**src/rtl/imem_loader_if.sv**
```systemverilog
// Bundles the boot byte stream, start/length control, status flags and the
// instruction-memory write port. The checksum member exists only with IMEM_LOADER_CHECKSUM_EN.
interface imem_loader_if #(
  parameter int LEN_W = 16
);
  logic             start;
  logic [LEN_W-1:0] length;
  logic             in_valid;
  logic [7:0]       in_data;
  logic             in_ready;
  logic             wr_en;
  logic [31:0]      wr_addr;
  logic [31:0]      wr_data;
  logic [3:0]       wr_strb;
  logic             busy;
  logic             done;
  logic             error;
  logic             cpu_hold;
`ifdef IMEM_LOADER_CHECKSUM_EN
  logic [7:0]       checksum;

  modport slave (
    input  start, length, in_valid, in_data,
    output in_ready, wr_en, wr_addr, wr_data, wr_strb, busy, done, error, cpu_hold, checksum
  );
  modport master (
    output start, length, in_valid, in_data,
    input  in_ready, wr_en, wr_addr, wr_data, wr_strb, busy, done, error, cpu_hold, checksum
  );
`else
  modport slave (
    input  start, length, in_valid, in_data,
    output in_ready, wr_en, wr_addr, wr_data, wr_strb, busy, done, error, cpu_hold
  );
  modport master (
    output start, length, in_valid, in_data,
    input  in_ready, wr_en, wr_addr, wr_data, wr_strb, busy, done, error, cpu_hold
  );
`endif
endinterface

```
**src/rtl/imem_loader.sv**
```systemverilog
// Packs a boot byte stream into little-endian 32-bit words written to instruction memory
// from BASE_ADDR, holding the CPU while loading. Optional byte checksum: IMEM_LOADER_CHECKSUM_EN.
module imem_loader #(
  parameter logic [31:0] BASE_ADDR   = 32'h0,
  parameter int          DEPTH_WORDS = 25,
  parameter int          LEN_W       = 16
) (
  input  logic         clk,
  input  logic         rst,
  imem_loader_if.slave bus
);
  localparam int          WIDX_W    = $clog2(DEPTH_WORDS + 1);
  localparam logic [32:0] CAP_BYTES = 33'(4 * DEPTH_WORDS);

  typedef enum logic [2:0] {
    S_IDLE,
    S_CHECK,
    S_RECV,
    S_WRITE,
    S_DONE
  } state_t;

  state_t            state_q, state_d;
  logic [LEN_W-1:0]  len_q, len_d;
  logic [LEN_W-1:0]  byte_cnt_q, byte_cnt_d;
  logic [WIDX_W-1:0] word_idx_q, word_idx_d;
  logic [3:0][7:0]   pack_q, pack_d, pack_merged;
  logic [3:0]        strb_q, strb_d, strb_merged;
  logic              error_q, error_d;
  logic              wr_en_q, wr_en_d;
  logic [31:0]       wr_addr_q, wr_addr_d;
  logic [31:0]       wr_data_q, wr_data_d;
  logic [3:0]        wr_strb_q, wr_strb_d;

  logic       accept;
  logic       last_byte;
  logic       too_long;
  logic       start_take;
  logic       busy_w;
  logic [1:0] lane;

  assign start_take = bus.start && ((state_q == S_IDLE) || (state_q == S_DONE));
  assign accept     = (state_q == S_RECV) && bus.in_valid;
  assign lane       = byte_cnt_q[1:0];
  assign last_byte  = (byte_cnt_q == len_q - LEN_W'(1));
  assign too_long   = {{(33 - LEN_W){1'b0}}, len_q} > CAP_BYTES;

  // Merge the incoming byte into its lane; the merged view feeds both the
  // pack register and the word handed to the write port.
  for (genvar gi = 0; gi < 4; gi++) begin : g_lane
    logic hit;
    assign hit              = accept && (lane == 2'(gi));
    assign pack_merged[gi]  = hit ? bus.in_data : pack_q[gi];
    assign strb_merged[gi]  = strb_q[gi] | hit;
  end

  always_ff @(posedge clk or posedge rst) begin
    if (rst) begin
      state_q <= S_IDLE;
    end else begin
      state_q <= state_d;
    end
  end

  always_comb begin
    state_d    = state_q;
    len_d      = len_q;
    byte_cnt_d = byte_cnt_q;
    word_idx_d = word_idx_q;
    pack_d     = pack_q;
    strb_d     = strb_q;
    error_d    = error_q;
    wr_en_d    = 1'b0;
    wr_addr_d  = wr_addr_q;
    wr_data_d  = wr_data_q;
    wr_strb_d  = wr_strb_q;

    case (state_q)
      S_IDLE, S_DONE: begin
        if (start_take) begin
          state_d    = S_CHECK;
          len_d      = bus.length;
          byte_cnt_d = '0;
          word_idx_d = '0;
          pack_d     = '0;
          strb_d     = '0;
          error_d    = 1'b0;
        end
      end
      S_CHECK: begin
        if (len_q == '0) begin
          state_d = S_DONE;
        end else if (too_long) begin
          state_d = S_DONE;
          error_d = 1'b1;
        end else begin
          state_d = S_RECV;
        end
      end
      S_RECV: begin
        if (accept) begin
          byte_cnt_d = byte_cnt_q + LEN_W'(1);
          if ((lane == 2'd3) || last_byte) begin
            // The write port registers hold the word, so packing can restart now.
            state_d   = S_WRITE;
            wr_en_d   = 1'b1;
            wr_addr_d = BASE_ADDR + (32'(word_idx_q) << 2);
            wr_data_d = pack_merged;
            wr_strb_d = strb_merged;
            pack_d    = '0;
            strb_d    = '0;
          end else begin
            pack_d = pack_merged;
            strb_d = strb_merged;
          end
        end
      end
      S_WRITE: begin
        word_idx_d = word_idx_q + WIDX_W'(1);
        state_d    = (byte_cnt_q == len_q) ? S_DONE : S_RECV;
      end
      default: begin
        state_d = S_IDLE;
      end
    endcase
  end

  always_ff @(posedge clk or posedge rst) begin
    if (rst) begin
      len_q      <= '0;
      byte_cnt_q <= '0;
      word_idx_q <= '0;
      pack_q     <= '0;
      strb_q     <= '0;
      error_q    <= 1'b0;
      wr_en_q    <= 1'b0;
      wr_addr_q  <= BASE_ADDR;
      wr_data_q  <= '0;
      wr_strb_q  <= '0;
    end else begin
      len_q      <= len_d;
      byte_cnt_q <= byte_cnt_d;
      word_idx_q <= word_idx_d;
      pack_q     <= pack_d;
      strb_q     <= strb_d;
      error_q    <= error_d;
      wr_en_q    <= wr_en_d;
      wr_addr_q  <= wr_addr_d;
      wr_data_q  <= wr_data_d;
      wr_strb_q  <= wr_strb_d;
    end
  end

  assign busy_w       = (state_q == S_CHECK) || (state_q == S_RECV) || (state_q == S_WRITE);
  assign bus.in_ready = (state_q == S_RECV);
  assign bus.wr_en    = wr_en_q;
  assign bus.wr_addr  = wr_addr_q;
  assign bus.wr_data  = wr_data_q;
  assign bus.wr_strb  = wr_strb_q;
  assign bus.busy     = busy_w;
  assign bus.cpu_hold = busy_w;
  assign bus.done     = (state_q == S_DONE);
  assign bus.error    = error_q;

`ifdef IMEM_LOADER_CHECKSUM_EN
  logic [7:0] csum_q, csum_d;

  always_comb begin
    csum_d = csum_q;
    if (start_take) begin
      csum_d = '0;
    end else if (accept) begin
      csum_d = csum_q + bus.in_data;
    end
  end

  always_ff @(posedge clk or posedge rst) begin
    if (rst) begin
      csum_q <= '0;
    end else begin
      csum_q <= csum_d;
    end
  end

  assign bus.checksum = csum_q;
`endif

endmodule

```
**src/flat_wrapper.sv**
```systemverilog
// flat-port wrapper written by rule: the top's interface ports become plain ports
module imem_loader_flat 
#(
  parameter logic [31:0] BASE_ADDR   = 32'h0,
  parameter int          DEPTH_WORDS = 25,
  parameter int          LEN_W       = 16
)
  (clk, rst, bus_start, bus_length, bus_in_valid, bus_in_data, bus_in_ready, bus_wr_en, bus_wr_addr, bus_wr_data, bus_wr_strb, bus_busy, bus_done, bus_error, bus_cpu_hold);
  imem_loader_if #(.LEN_W(LEN_W)) bus_i ();
  input  logic clk;
  input  logic rst;
  input wire logic [$bits(bus_i.start)-1:0] bus_start;
  input wire logic [$bits(bus_i.length)-1:0] bus_length;
  input wire logic [$bits(bus_i.in_valid)-1:0] bus_in_valid;
  input wire logic [$bits(bus_i.in_data)-1:0] bus_in_data;
  output wire logic [$bits(bus_i.in_ready)-1:0] bus_in_ready;
  output wire logic [$bits(bus_i.wr_en)-1:0] bus_wr_en;
  output wire logic [$bits(bus_i.wr_addr)-1:0] bus_wr_addr;
  output wire logic [$bits(bus_i.wr_data)-1:0] bus_wr_data;
  output wire logic [$bits(bus_i.wr_strb)-1:0] bus_wr_strb;
  output wire logic [$bits(bus_i.busy)-1:0] bus_busy;
  output wire logic [$bits(bus_i.done)-1:0] bus_done;
  output wire logic [$bits(bus_i.error)-1:0] bus_error;
  output wire logic [$bits(bus_i.cpu_hold)-1:0] bus_cpu_hold;
  assign bus_i.start = bus_start;
  assign bus_i.length = bus_length;
  assign bus_i.in_valid = bus_in_valid;
  assign bus_i.in_data = bus_in_data;
  assign bus_in_ready = bus_i.in_ready;
  assign bus_wr_en = bus_i.wr_en;
  assign bus_wr_addr = bus_i.wr_addr;
  assign bus_wr_data = bus_i.wr_data;
  assign bus_wr_strb = bus_i.wr_strb;
  assign bus_busy = bus_i.busy;
  assign bus_done = bus_i.done;
  assign bus_error = bus_i.error;
  assign bus_cpu_hold = bus_i.cpu_hold;
  imem_loader #(.BASE_ADDR(BASE_ADDR), .DEPTH_WORDS(DEPTH_WORDS), .LEN_W(LEN_W)) u_core (.clk(clk), .rst(rst), .bus(bus_i));
endmodule
```
**config.mk**
```make
export PLATFORM = ihp-sg13g2
export DESIGN_NAME = imem_loader_flat
export DESIGN_NICKNAME = d
export VERILOG_FILES = /design/src/rtl/imem_loader_if.sv /design/src/rtl/imem_loader.sv /design/src/flat_wrapper.sv
export SDC_FILE = /design/constraint.sdc
export NUM_CORES = 1
export LEC_CHECK = 0
export ABC_CLOCK_PERIOD_IN_PS = 2700
export BUFFER_PORTS_ARGS = -buffer_cell sg13g2_buf_2
export CAP_MARGIN = 20
export CORE_UTILIZATION = 50
export CTS_CLUSTER_DIAMETER = 100
export DETAILED_ROUTE_END_ITERATION = 8
export GPL_TIMING_DRIVEN = 0
export MAX_ROUTING_LAYER = Metal4
export PLACE_DENSITY = 0.73
export SYNTH_ARGS = -nofsm -noshare
export SYNTH_HDL_FRONTEND = slang
export SYNTH_SLANG_ARGS = --single-unit
```
**constraint.sdc**
```tcl
create_clock -name clk -period 2.7 [get_ports clk]
set_input_delay 0.135 -clock clk [delete_from_list [all_inputs] [get_ports clk]]
set_output_delay 0.135 -clock clk [all_outputs]
set_load 0.02 [all_outputs]
```
# Yosys cells after proc, flatten, opt, wreduce, memory -nomap -nowiden
# Cells that the tools add are included.
dict set report classes {
  magnitude_cmp 1
  add_sub_neg 3
  n_bitwise 4
  n_mux 31
  n_reduce_logical 23
  eq_ne 14
}
# op n
set op_table {}
lappend op_table {{$mux 32} 3}
lappend op_table {{$pmux 32 s2} 1}
lappend op_table {{$eq 16x16->1} 2}
lappend op_table {{$mux 16} 2}
lappend op_table {{$mux 8} 4}
lappend op_table {{$pmux 16 s2} 1}
lappend op_table {{$mux 3} 6}
lappend op_table {{$add 16x1->16 const B} 1}
lappend op_table {{$gt 16x7->1 const B} 1}
lappend op_table {{$logic_not 16->1} 1}
lappend op_table {{$sub 16x1->16 const B} 1}
lappend op_table {{$mux 4} 3}
lappend op_table {{$pmux 3 s4} 1}
lappend op_table {{$pmux 5 s2} 1}
lappend op_table {{$reduce_and 3->1} 3}
lappend op_table {{$ne 2x1->1 const B} 4}
lappend op_table {{$pmux 4 s2} 1}
lappend op_table {{$eq 3x2->1 const B} 2}
lappend op_table {{$logic_and 1x1->1} 6}
lappend op_table {{$mux 1} 6}
lappend op_table {{$reduce_bool 2->1} 3}
lappend op_table {{$add 5x1->5 const B} 1}
lappend op_table {{$mux 5} 1}
lappend op_table {{$eq 2x2->1 const B} 2}
lappend op_table {{other kinds (12)} 19}
dict set report totals {
  in_bits 28
  reg_bits 119
  word_cells 90
  out_inout_bits 74
}

# Longest topological paths before layout
# Gate-level depths: netlist of the first run.
dict set report logic_depth {
  ltp_word 7
  ltp_mapped 12
  ltp_nobuf 8
}

# Worst setup path after synthesis of the first run
# Ideal clock, no wire load.
dict set report synth_path {
  path_type {register to register}
  start {register u_core.len_q[2]}
  end {register u_core.wr_data_q[24], in the netlist u_core.bus.wr_data[24]}
  n_path_buf 5
  required_ns 2.561
  setup_time_ns 0.139
  slack_ns 0.954
  t_arrival_ns 1.607
  path_stages_with_launch 13
  period_less_slack_ns 1.746
  path_cell_list {dfrbpq_1 buf_8 nor4_2 and2_1 buf_8 o21ai_1 a221oi_1 and4_1 buf_8 o21ai_1 buf_8 buf_16 a221oi_1}
}
dict set report synth_via {
  elab_chain_cells 4
}
# item line_no
set synth_lines {}
lappend synth_lines {{from (decl)} imem_loader.sv:24} ;# logic [LEN_W-1:0] len_q, len_d;
lappend synth_lines {{from (signal assigned)} imem_loader.sv:141} ;# len_q <= len_d;
lappend synth_lines {{$sub 16x1->16} imem_loader.sv:45} ;# assign last_byte = (byte_cnt_q == len_q - LEN_W'(1));
lappend synth_lines {{$eq 16x16->1} imem_loader.sv:45}
lappend synth_lines {{$logic_or 1x1->1} imem_loader.sv:103} ;# if ((lane == 2'd3) || last_byte) begin
lappend synth_lines {{$reduce_and 3->1 (no line)} -}
lappend synth_lines {{to (signal assigned)} imem_loader.sv:149} ;# wr_data_q <= wr_data_d;
lappend synth_lines {{to (decl)} imem_loader.sv:32} ;# logic [31:0] wr_data_q, wr_data_d;
# No other way between the ends.
# A chain may end at the register's enable or synchronous reset.

# Worst setup path after layout of the first run
dict set report layout_path {
  start {register u_core.len_q[2]}
  end {register u_core.wr_data_q[31], in the netlist u_core.bus.wr_data[31]}
}
# Same word-level chain as after synthesis.

==> results.yml, run 1 <==
routing:
  wl_metal4_mm: 1.281
  route.metal3.wl_mm: 11.64
  drt_first_iter_violations: 466
  vias: 5739
  route.detailed.drc: 0
  ant_nets: 0
  via_per_inst: 6.211
  drt-total-wl_mm: 25.68
  wl_per_cell_um: 27.79
  metal2_length_mm: 12.75
  drt_pre_antenna_iters: 4
floorplanning:
  die_w_um: 187.5
  die_y_um: 187.5
  placementRows: 39
  die-area_um2: 35160
  coreArea_um2: 22430
  io_pins: 102
  initial_core_util_pct: 51.85
  tap_cells: 0
grt:
  grt_util_all_layers_pct: 13.65
  grt_pass1_wl_mm: 41.16
  grt_max_degree: 17
  overflow: 0
  antenna_found_initial: 0
  grt_pass1_vias: 5999
hold_path:
  whs_path_depth: 3
  worstHoldPathType: "in -> reg"
  min_from: "bus_in_data[2]"
  holdPathEnd: "u_core.bus.wr_data[26]"
setup_path:
  regToRegSetupSlack_ns: 0.23
  cp_slowest_cell: "nor4_2"
  cp_common_cell: "buf_8"
  crit_required_ns: 2.92
  timing.rr.start: "u_core.len_q[2]"
  end_kind: "register"
  path_max_fanout: 8
  path_cells: "buf_8 > nor4_2 > and2_1 > buf_8 > o21ai_1 > a221oi_1 > and4_1 > buf_8 > o21ai_1 > buf_8 > buf_1 > buf_16 > buf_1 > a221oi_1"
  max_stage_delay_ns: 0.27
  setup.worst_path.class: "reg -> reg"
  ff2ff_path_depth: 14
  r2r-end: "u_core.bus.wr_data[31]"
  worstSetupStartpoint: "u_core.len_q[2]"
  crit_arrival_ns: 2.69
  start_kind: "register"
final_layout:
  final_layout_size_suffix_gt1_share_pct: 16.23
  synthToLayoutAreaGrowth_pct: 27.21
  antenna_cells: 0
  final_nets: 945
  stdcell_area_um2: 14790
clock_tree:
  cts.sinks: 119
  cts_tree: "built"
  cts-buffers-inserted: 49
  cts_buffer_depth: 3
  cts_root_buffer: "buf_8"
  clk_latency_ns: 0.37
  ctsHtreeMaxLevel: 5
  clk_pin_slew_ns: 0.02
logic_synthesis:
  yosysTopAreaCell: "dfrbpq_1"
  synth_warnings: 1
  synth.area.top_cells: "dfrbpq_1 50%, mux2_1 5.5%, nand2_1 4.4%"
  synth_cell_types: 36
  synthesis.area_um2: 11630
  syn_area_per_cell_um2: 16.86
  yosysSeqAreaShare_pct: 50.13
  synth_flop_cell: "dfrbpq_1"
  ys_seq_elements: 119
  synth.top_cell.area_share_pct: 50.13
  syn_inst: 690
timing:
  setup_viol: 0
  clock_skew_ns: 0.01427
  rsz0062_at_grt: "false"
  report.final.hold_viol_count: 0
  min_period_over_period_pct: 91.60
  worst_pin_slew_ns: 0.3624
  slew_violations: 0
  clock.fmax_mhz: 404.3
  period_minus_slack_ns: 2.473
  drv_fanout: 1
  relSlewSlack_pct: 85.55
pwr:
  power.leakage_nw: 586.4
  share_comb_of_total_power_pct: 6.2
  ir_drop_uv: 2848
  p_per_area_nw_per_um2: 355.1
  swShare_pct: 17.58
  p_seq_share_pct: 46.8
  fin_total_pwr_w: 0.005254
  switchingPower_w: 0.0009237
  clkPwrFrac_pct: 46.9
  internal_power_w: 0.004330
placement:
  dp_hpwl_mm: 19.02
  place_congestion: 0.6599
  dpl_cell_area_um2: 12880
  place.port_buffers: 74
outcome:
  status: "complete, but fails checks"
  violations: "fanout limit"
flow_run:
  drv_cap: 0
timing repair:
item	4_1_cts	5_1_grt
gates resized for setup	0	0
setup buffers	0	0
hold buffers	21	1
hold endpoints to repair	21	1
cell usage in the layout (no fill, tap or decap), types with 25 or more instances in the layout:
cell type	instances
o21ai_1	33
mux2_1	35
dfrbpq_1	119
a221oi_1	25
buf_1	115
tielo	27
a21o_1	31
buf_8	38
nand2_1	71
nor3_1	30
inv_1	36
buf_2	83
nor2_1	56
power groups by stage:
| stage | logic (W) | clock network, W | registers, W |
|---|---|---|---|
| 6_report | 0.000328 | 0.00247 | 0.00246 |
| 2_1_floorplan | 0.000212 | 0 | 0.00248 |
| 3_3_place_gp | 0.000277 | 0 | 0.00249 |
| 3_5_place_dp | 0.000300 | 0 | 0.00248 |
| 4_1_cts | 0.000321 | 0.00248 | 0.00246 |
| 5_1_grt | 0.000358 | 0.00257 | 0.00246 |
through the flow:
stage | instances | hold WS [ns] | setup WS, ns | utilization, % | setup TNS [ns]
2_1_floorplan | 716 | 0.2306 | 0.3184 | - | 0
5_1_grt | 924 | 0.03276 | 0.03578 | 65.95 | 0
3_3_place_gp | 790 | 0.2663 | -0.4536 | 55.68 | -49.52
3_5_place_dp | 844 | 0.2679 | 0.2558 | 57.43 | 0
6_report | 924 | 0.02662 | 0.2269 | 65.95 | 0
4_1_cts | 923 | 0.002741 | 0.2625 | 65.88 | 0
layout make-up:
type                       count  area (um^2)
buffer                        80        745.7
multi-input combinational    462         4893
tie                           27        196.0
clock inverter                 9        48.99
timing repair buffer         150         1422
inverter                      28        154.2
clock buffer                  49         1504
sequential                   119         5830
fill                        1068         7637
state kept, by name (all words and copies together) (netlist names), 4 cells and up:
name                cells
u_core.len_q           16
u_core.bus.wr_data     32
u_core.word_idx_q       5
u_core.byte_cnt_q      16
u_core.bus.wr_addr      5
u_core.pack_q          32
u_core.bus.wr_strb      4
u_core.strb_q           4
synthesized netlist by cell type (all sizes together) (12+ instances only):
cell,number
a21o,31
a21oi,14
a221oi,25
and2,24
buf,80
dfrbpq,119
inv,28
mux2,35
nand2,71
nand2b,13
nand3,12
nor2,57
nor2b,20
nor3,31
nor4,24
o21ai,33
or3,17
xnor2,17
worst max path at each step:
stage | end | cells past startpoint
6_report | u_core.bus.wr_data[31] | 14
3_3_place_gp | u_core.bus.wr_data[7] | 2
4_1_cts | u_core.bus.wr_data[31] | 14
3_5_place_dp | u_core.bus.wr_data[31] | 14
5_1_grt | u_core.bus.wr_data[31] | 14
2_1_floorplan | u_core.bus.error | 1
cell families (layout without fill, tap and decap cells):
kind of cell              count (synthesis)  in the layout  synth area share (%)
and+or+nand+nor                         294            294                 22.73
other                                     1             27               0.06240
DFF                                     119            119                 50.13
muxes                                    35             35                 5.460
AOI/OAI and AO/OA                       107            107                 10.64
xor gates and xnor gates                 26             26                 3.245
buffers and inverters                   108            316                 7.738
worst max-delay path, delay by kind of cell (launching register included):
kind / cells / cell delay [ns]
AOI/OAI and AO/OA: 4 / 0.60
and+or+nand+nor: 3 / 0.67
DFF: 1 / 0.18
buffers and inverters: 7 / 0.89
layer usage:
| metal | vias to the layer above | share of wire (%) | GRT usage (%) |
|---|---|---|---|
| Metal1 | 2883 | - | - |
| Metal2 | 2653 | 50 | 24.25 |
| Metal3 | 203 | 45 | 15.55 |
| Metal4 | 0 | 5.0 | 0.5779 |
| Metal5 | - | 0 | - |
Power figures use the tool's default switching activity.
==> run 2, diff against run 1 <==
ABC_AREA = 1   (was not set)
CORE_UTILIZATION = 35   (was 50)
PLACE_DENSITY = not set   (was 0.73)
==> run 2 against run 1 <==
Against the previous run:
- total power is 15% higher
- sequential share of layout area is 1.9 points higher
- wire length is 3.4% lower
- the flow still finishes with violations (fanout limit)
- largest power group is now registers
- clock power hardly changed
- die area is 29% higher
- first-iteration DRC count is 52% lower
- clock-buffer cell count stayed put
- core utilization is 20 points lower
- sequential power is 8.5% higher
==> results.yml, run 2 <==
pwr:
  internal_power_w: 0.004679
  share_comb_of_total_power_pct: 14.9
  power.leakage_nw: 1122
  ir_drop_uv: 8325
  p_seq_share_pct: 44.3
  p_per_area_nw_per_um2: 427.8
  fin_total_pwr_w: 0.006037
  swShare_pct: 22.47
  clkPwrFrac_pct: 40.8
  switchingPower_w: 0.001356
final_layout:
  final_cell_mix: "119 x dfrbpq_1, 114 x nand2_1, 108 x nor2_1, 94 x buf_1, 90 x o21ai_1"
  synthToLayoutAreaGrowth_pct: 27.79
  final_nets: 983
  mostFrequentLayoutCell: "dfrbpq_1"
  antenna_cells: 0
  final_layout_size_suffix_gt1_share_pct: 16.22
  stdcell_area_um2: 14110
placement:
  place.port_buffers: 74
  dp_hpwl_mm: 18.78
  place_congestion: 0.6554
  dpl_cell_area_um2: 12280
  pre_cts_ws_ns: 0.3439
outcome:
  status: "complete, but fails checks"
  violations: "fanout limit"
setup_path:
  crit_path_end: "u_core.bus.wr_data[14]"
  setup.worst_path.class: "reg -> reg"
  crit_required_ns: 2.93
  timing.rr.start: "u_core.len_q[1]"
  worstSetupStartpoint: "u_core.len_q[1]"
  ff2ff_path_depth: 19
  path_max_fanout: 8
  start_kind: "register"
  r2r-end: "u_core.bus.wr_data[14]"
  regToRegSetupSlack_ns: 0.33
  end_kind: "register"
  crit_arrival_ns: 2.60
timing:
  relSlewSlack_pct: 81.48
  min_period_over_period_pct: 87.68
  worst_slack_ns: 0.3325
  setup_viol: 0
  rsz0062_at_grt: "false"
  drv_fanout: 1
  whs_ns: 0.06640
  worst_pin_slew_ns: 0.4644
  period_minus_slack_ns: 2.367
  clock.fmax_mhz: 422.4
  report.final.hold_viol_count: 0
  clock_skew_ns: 0.009457
  slew_violations: 0
logic_synthesis:
  synth_commonest_cells: "119 x dfrbpq_1, 114 x nand2_1, 108 x nor2_1"
  syn_area_per_cell_um2: 15.02
  synth_cell_types: 31
  synthesis.area_um2: 11040
  synth.top_cell.area_share_pct: 52.79
  synth_flop_cell: "dfrbpq_1"
  synth.area.top_cells: "dfrbpq_1 53%, nand2_1 7.5%, o21ai_1 7.4%"
  synthMostInstantiatedCell: "dfrbpq_1"
  syn_inst: 735
  ys_seq_elements: 119
  yosysSeqAreaShare_pct: 52.79
  yosysTopAreaCell: "dfrbpq_1"
  synth_warnings: 1
floorplanning:
  die_w_um: 212.6
  coreArea_um2: 30800
  tap_cells: 0
  io_pins: 102
  initial_core_util_pct: 35.85
  die_y_um: 212.6
  placementRows: 46
  die-area_um2: 45210
routing:
  route.detailed.drc: 0
  drt_first_iter_violations: 226
  vias: 5383
  via_per_inst: 5.596
  ant_nets: 0
  drt-total-wl_mm: 24.79
  wl_per_cell_um: 25.77
  drt_pre_antenna_iters: 4
clock_tree:
  cts_root_buffer: "buf_8"
  clk_latency_ns: 0.37
  clk_pin_slew_ns: 0.02
  cts_buffer_depth: 3
  cts.sinks: 119
  cts-buffers-inserted: 49
  ctsHtreeMaxLevel: 5
  cts_tree: "built"
  cts_resized: 0
grt:
  grt_pass1_vias: 5595
  grt_util_all_layers_pct: 10.13
  antenna_found_initial: 0
  grt_pass1_wl_mm: 37.68
  overflow: 0
  grt_max_degree: 17
flow_run:
  drv_cap: 0
hold_path:
  worstHoldPathType: "in -> reg"
## run 2: cell types whose count changed after synthesis, moves of 30 or more
cell and delta:
a21o_1 -30, a21oi_1 +41, nor2_1 +52, inv_1 +53, nand2_1 +43, o21ai_1 +57
## run 2: repair_timing
item / 4_1_cts / 5_1_grt
setup buffers: 0 / 0
hold buffers: 17 / 0
hold endpoints to repair: 17 / 0
setup endpoints to repair: 0 / 0
## run 2: power by group through the flow
stage                     clock, W  combinational (W)  sequential [W]
after global routing       0.00258            0.00100         0.00269
after detailed placement         0           0.000878         0.00269
after floorplan                  0           0.000593         0.00268
after CTS                  0.00248           0.000895         0.00267
final                      0.00246           0.000900         0.00267
after global placement           0           0.000804         0.00271
## run 2: worst min-delay path by stage
| stage | startpoint | to | slack, ns | depth (start not counted) |
|---|---|---|---|---|
| final | bus_in_data[3] | u_core.bus.wr_data[11] | 0.07 | 3 |
| after global routing | bus_in_data[3] | u_core.bus.wr_data[11] | 0.04 | 3 |
| after CTS | bus_in_data[3] | u_core.bus.wr_data[11] | 0.04 | 3 |
| after detailed placement | u_core.bus.wr_data[20] | u_core.bus.wr_data[20] | 0.28 | 2 |
| after global placement | u_core.bus.wr_addr[2] | u_core.bus.wr_addr[2] | 0.28 | 2 |
| after floorplan | bus_start | u_core.byte_cnt_q[6] | 0.22 | 1 |
## run 2: per-stage QoR
stage	setup TNS [ns]	instances	utilization [%]
floorplan	0	761	-
global placement	-67.41	835	38.65
detailed placement	0	887	39.87
CTS	0	962	45.82
global route	0	962	45.82
finish	0	962	45.82
## run 2: cells by family (layout without fill, tap and decap cells)
group / after synthesis / after routing / synth area share, %
buf+inv: 145 / 346 / 9.645
other cells: 1 / 27 / 0.06573
xor+xnor: 23 / 23 / 3.023
mux: 9 / 9 / 1.479
compound gates: 147 / 147 / 12.19
flops: 119 / 119 / 52.79
simple gates: 291 / 291 / 20.80
## run 2: final cells by class
class / instances / area, um^2
Fill cell: 1879 / 16690
Sequential cell: 119 / 5830
Timing Repair Buffer: 143 / 1326
Tie cell: 27 / 196.0
Clock inverter: 9 / 48.99
Inverter: 80 / 435.5
Buffer: 65 / 629.6
Multi-Input combinational cell: 470 / 4140
Clock buffer: 49 / 1504
## run 2: worst max-delay path: stages, from the launching register on
cell	delay (ns)
dfrbpq_1	0.16
buf_4	0.08
nor2_2	0.10
nand2_2	0.07
nor2b_2	0.09
nand3_1	0.09
buf_4	0.11
nor3_2	0.15
nand2_1	0.08
nand2b_1	0.05
nand2_1	0.06
nor2_1	0.07
nand3_1	0.17
nand2_2	0.08
nand2_2	0.07
buf_8	0.09
buf_1	0.25
buf_8	0.15
buf_1	0.15
o21ai_1	0.14
## run 2: metal layers
layer / global-route usage (%) / vias to the layer above / wire length, um
Metal1: - / 2852 / -
Metal2: 18.14 / 2433 / 13210
Metal3: 11.77 / 98 / 11010
Metal4: 0 / 0 / 580
Metal5: - / - / 0
==> run 3, diff against run 2 <==
ABC_CLOCK_PERIOD_IN_PS = 2300   (was 2700)
CORE_ASPECT_RATIO = 0.9   (was not set)
SKIP_LAST_GASP = 1   (was not set)
clock period = 2.3 ns   (was 2.7 ns; I/O delays follow)
==> run 3 against run 2 <==
Against the previous run:
- the flow still finishes with violations (fanout limit)
- wire length shrank 0.63%
- register-to-register slack got worse by 0.19 ns
- setup slack lost 0.19 ns
- critical path type unchanged
==> results.yml, run 3 (synthesized netlist as in run 2, its figures left out) <==
final_layout:
  final_nets: 992
  synthToLayoutAreaGrowth_pct: 28.84
  n_fill_cell: 1900
  stdcell_area_um2: 14230
  final_layout_size_suffix_gt1_share_pct: 17.30
  final_cell_mix: "119 x dfrbpq_1, 114 x nand2_1, 107 x nor2_1, 94 x buf_1, 90 x o21ai_1"
  antenna_cells: 0
  final_core_util_pct: 45.81
  mostFrequentLayoutCell: "dfrbpq_1"
timing:
  period_minus_slack_ns: 2.158
  relSlewSlack_pct: 81.16
  setup_tns_ns: 0
  clock.fmax_mhz: 463.4
  worst_slack_ns: 0.1421
  setup_viol: 0
  slew_violations: 0
  worst_pin_slew_ns: 0.4724
  drv_fanout: 1
  min_period_over_period_pct: 93.82
  report.final.hold_viol_count: 0
  clock_skew_ns: 0.005909
clock_tree:
  cts_tree: "built"
  cts.sinks: 119
  cts_root_buffer: "buf_8"
  ctsHtreeMaxLevel: 5
  cts_buffer_depth: 3
  clk_pin_slew_ns: 0.02
  clk_latency_ns: 0.37
  cts-buffers-inserted: 49
grt:
  antenna_found_initial: 0
  grt_pass1_vias: 5654
  grt_pass1_wl_mm: 38.38
  grt_util_all_layers_pct: 10.12
  grt_max_degree: 17
  overflow: 0
placement:
  place_congestion: 0.6540
  place.port_buffers: 74
  pre_cts_ws_ns: -0.05650
  dpl_cell_area_um2: 12290
  dp_hpwl_mm: 18.59
outcome:
  violations: "fanout limit"
  status: "complete, but fails checks"
routing:
  via_per_inst: 5.601
  drt_first_iter_violations: 244
  route.metal3.wl_mm: 11.57
  wl_per_cell_um: 25.37
  metal2_length_mm: 12.51
  ant_nets: 0
  wl_metal4_um: 562
  drt_pre_antenna_iters: 4
  route.detailed.drc: 0
  drt-total-wl_mm: 24.64
  vias: 5439
floorplanning:
  placementRows: 44
  tap_cells: 0
  io_pins: 102
  initial_core_util_pct: 35.56
  coreArea_um2: 31060
  die_w_um: 222.2
  die-area_um2: 45220
  die_y_um: 203.5
flow_run:
  drv_cap: 0
setup_path:
  start_kind: "register"
  crit_required_ns: 2.52
  path_max_fanout: 8
  end_kind: "register"
  setup.worst_path.class: "reg -> reg"
  crit_arrival_ns: 2.38
pwr:
  ir_drop_uv: 5531
  p_per_area_nw_per_um2: 500.0
  power.leakage_nw: 1132
  fin_total_pwr_w: 0.007114
hold_path:
  worstHoldPathType: "in -> reg"
[run 3: cell count changes in the layout (fill, tap and decap cells not counted), sizes merged]
| cell | change |
|---|---|
| buf | +9 |
[run 3: power breakdown]
| group | internal, W | switching, W | total (W) |
|---|---|---|---|
| Sequential | 0.00304 | 0.000107 | 0.00315 |
| Clock | 0.00207 | 0.000823 | 0.00289 |
| Combinational | 0.000392 | 0.000683 | 0.00108 |
[run 3: repair_timing]
action / in CTS / in global routing
setup buffers: 1 / 7
endpoints found under the hold margin: 17 / 0
pin swaps: 0 / 5
hold buffers: 17 / 0
resized for setup: 2 / 11
setup endpoints to repair: 36 / 40
[run 3: worst paths after layout]
path	from	endpoint	slack [ns]	depth (start not counted)
setup / recovery	u_core.len_q[1]	u_core.bus.wr_data[22]	0.14	21
hold reg to reg	u_core.bus.wr_data[18]	u_core.bus.wr_data[18]	0.28	2
hold / removal	bus_in_data[6]	u_core.bus.wr_data[14]	0.05	3
max in group asynchronous	rst	u_core.len_q[12]	1.27	7
min in group asynchronous	rst	u_core.pack_q[20]	0.31	4
setup reg to reg	u_core.len_q[1]	u_core.bus.wr_data[22]	0.14	21
[run 3: worst max-delay path: stages, from the launching register on]
cell and delay (ns):
dfrbpq_1 0.17, buf_4 0.09, nor2_2 0.09, nand2_2 0.07
nor2b_2 0.09, nand3_1 0.09, buf_4 0.11, nor3_2 0.18
buf_1 0.12, nand3_1 0.09, nand2_1 0.07, nor2_1 0.04
nand3_1 0.05, buf_4 0.10, nand2_2 0.06, nand2_2 0.05
buf_8 0.08, buf_4 0.13, buf_4 0.12, buf_2 0.11
nand2_1 0.07, o21ai_1 0.06
[run 3: cell type report]
class                      instances  area, um^2  share of cell area (%)
clock buffer                      49        1504                   10.57
clock inverter                     9       48.99                  0.3443
sequential                       119        5830                   40.98
tie                               27       196.0                   1.377
multi-input combinational        470        4151                   29.18
buffer                            65       629.6                   4.425
inverter                          80       437.3                   3.074
timing repair buffer             152        1430                   10.05
[run 3: through the flow]
step / hold slack (ns) / std cells
6_report: 0.04882 / 971
2_1_floorplan: 0.1961 / 761
5_1_grt: 0.03483 / 971
3_5_place_dp: 0.2810 / 888
3_3_place_gp: 0.2783 / 835
4_1_cts: 0.01674 / 964
[run 3: layer usage]
| layer | vias up | part of all wire, % | GRT usage [%] |
|---|---|---|---|
| Metal1 | 2869 | - | - |
| Metal2 | 2467 | 51 | 17.17 |
| Metal3 | 103 | 47 | 12.61 |
| Metal4 | 0 | 2.3 | 0 |
| Metal5 | - | 0 | - |
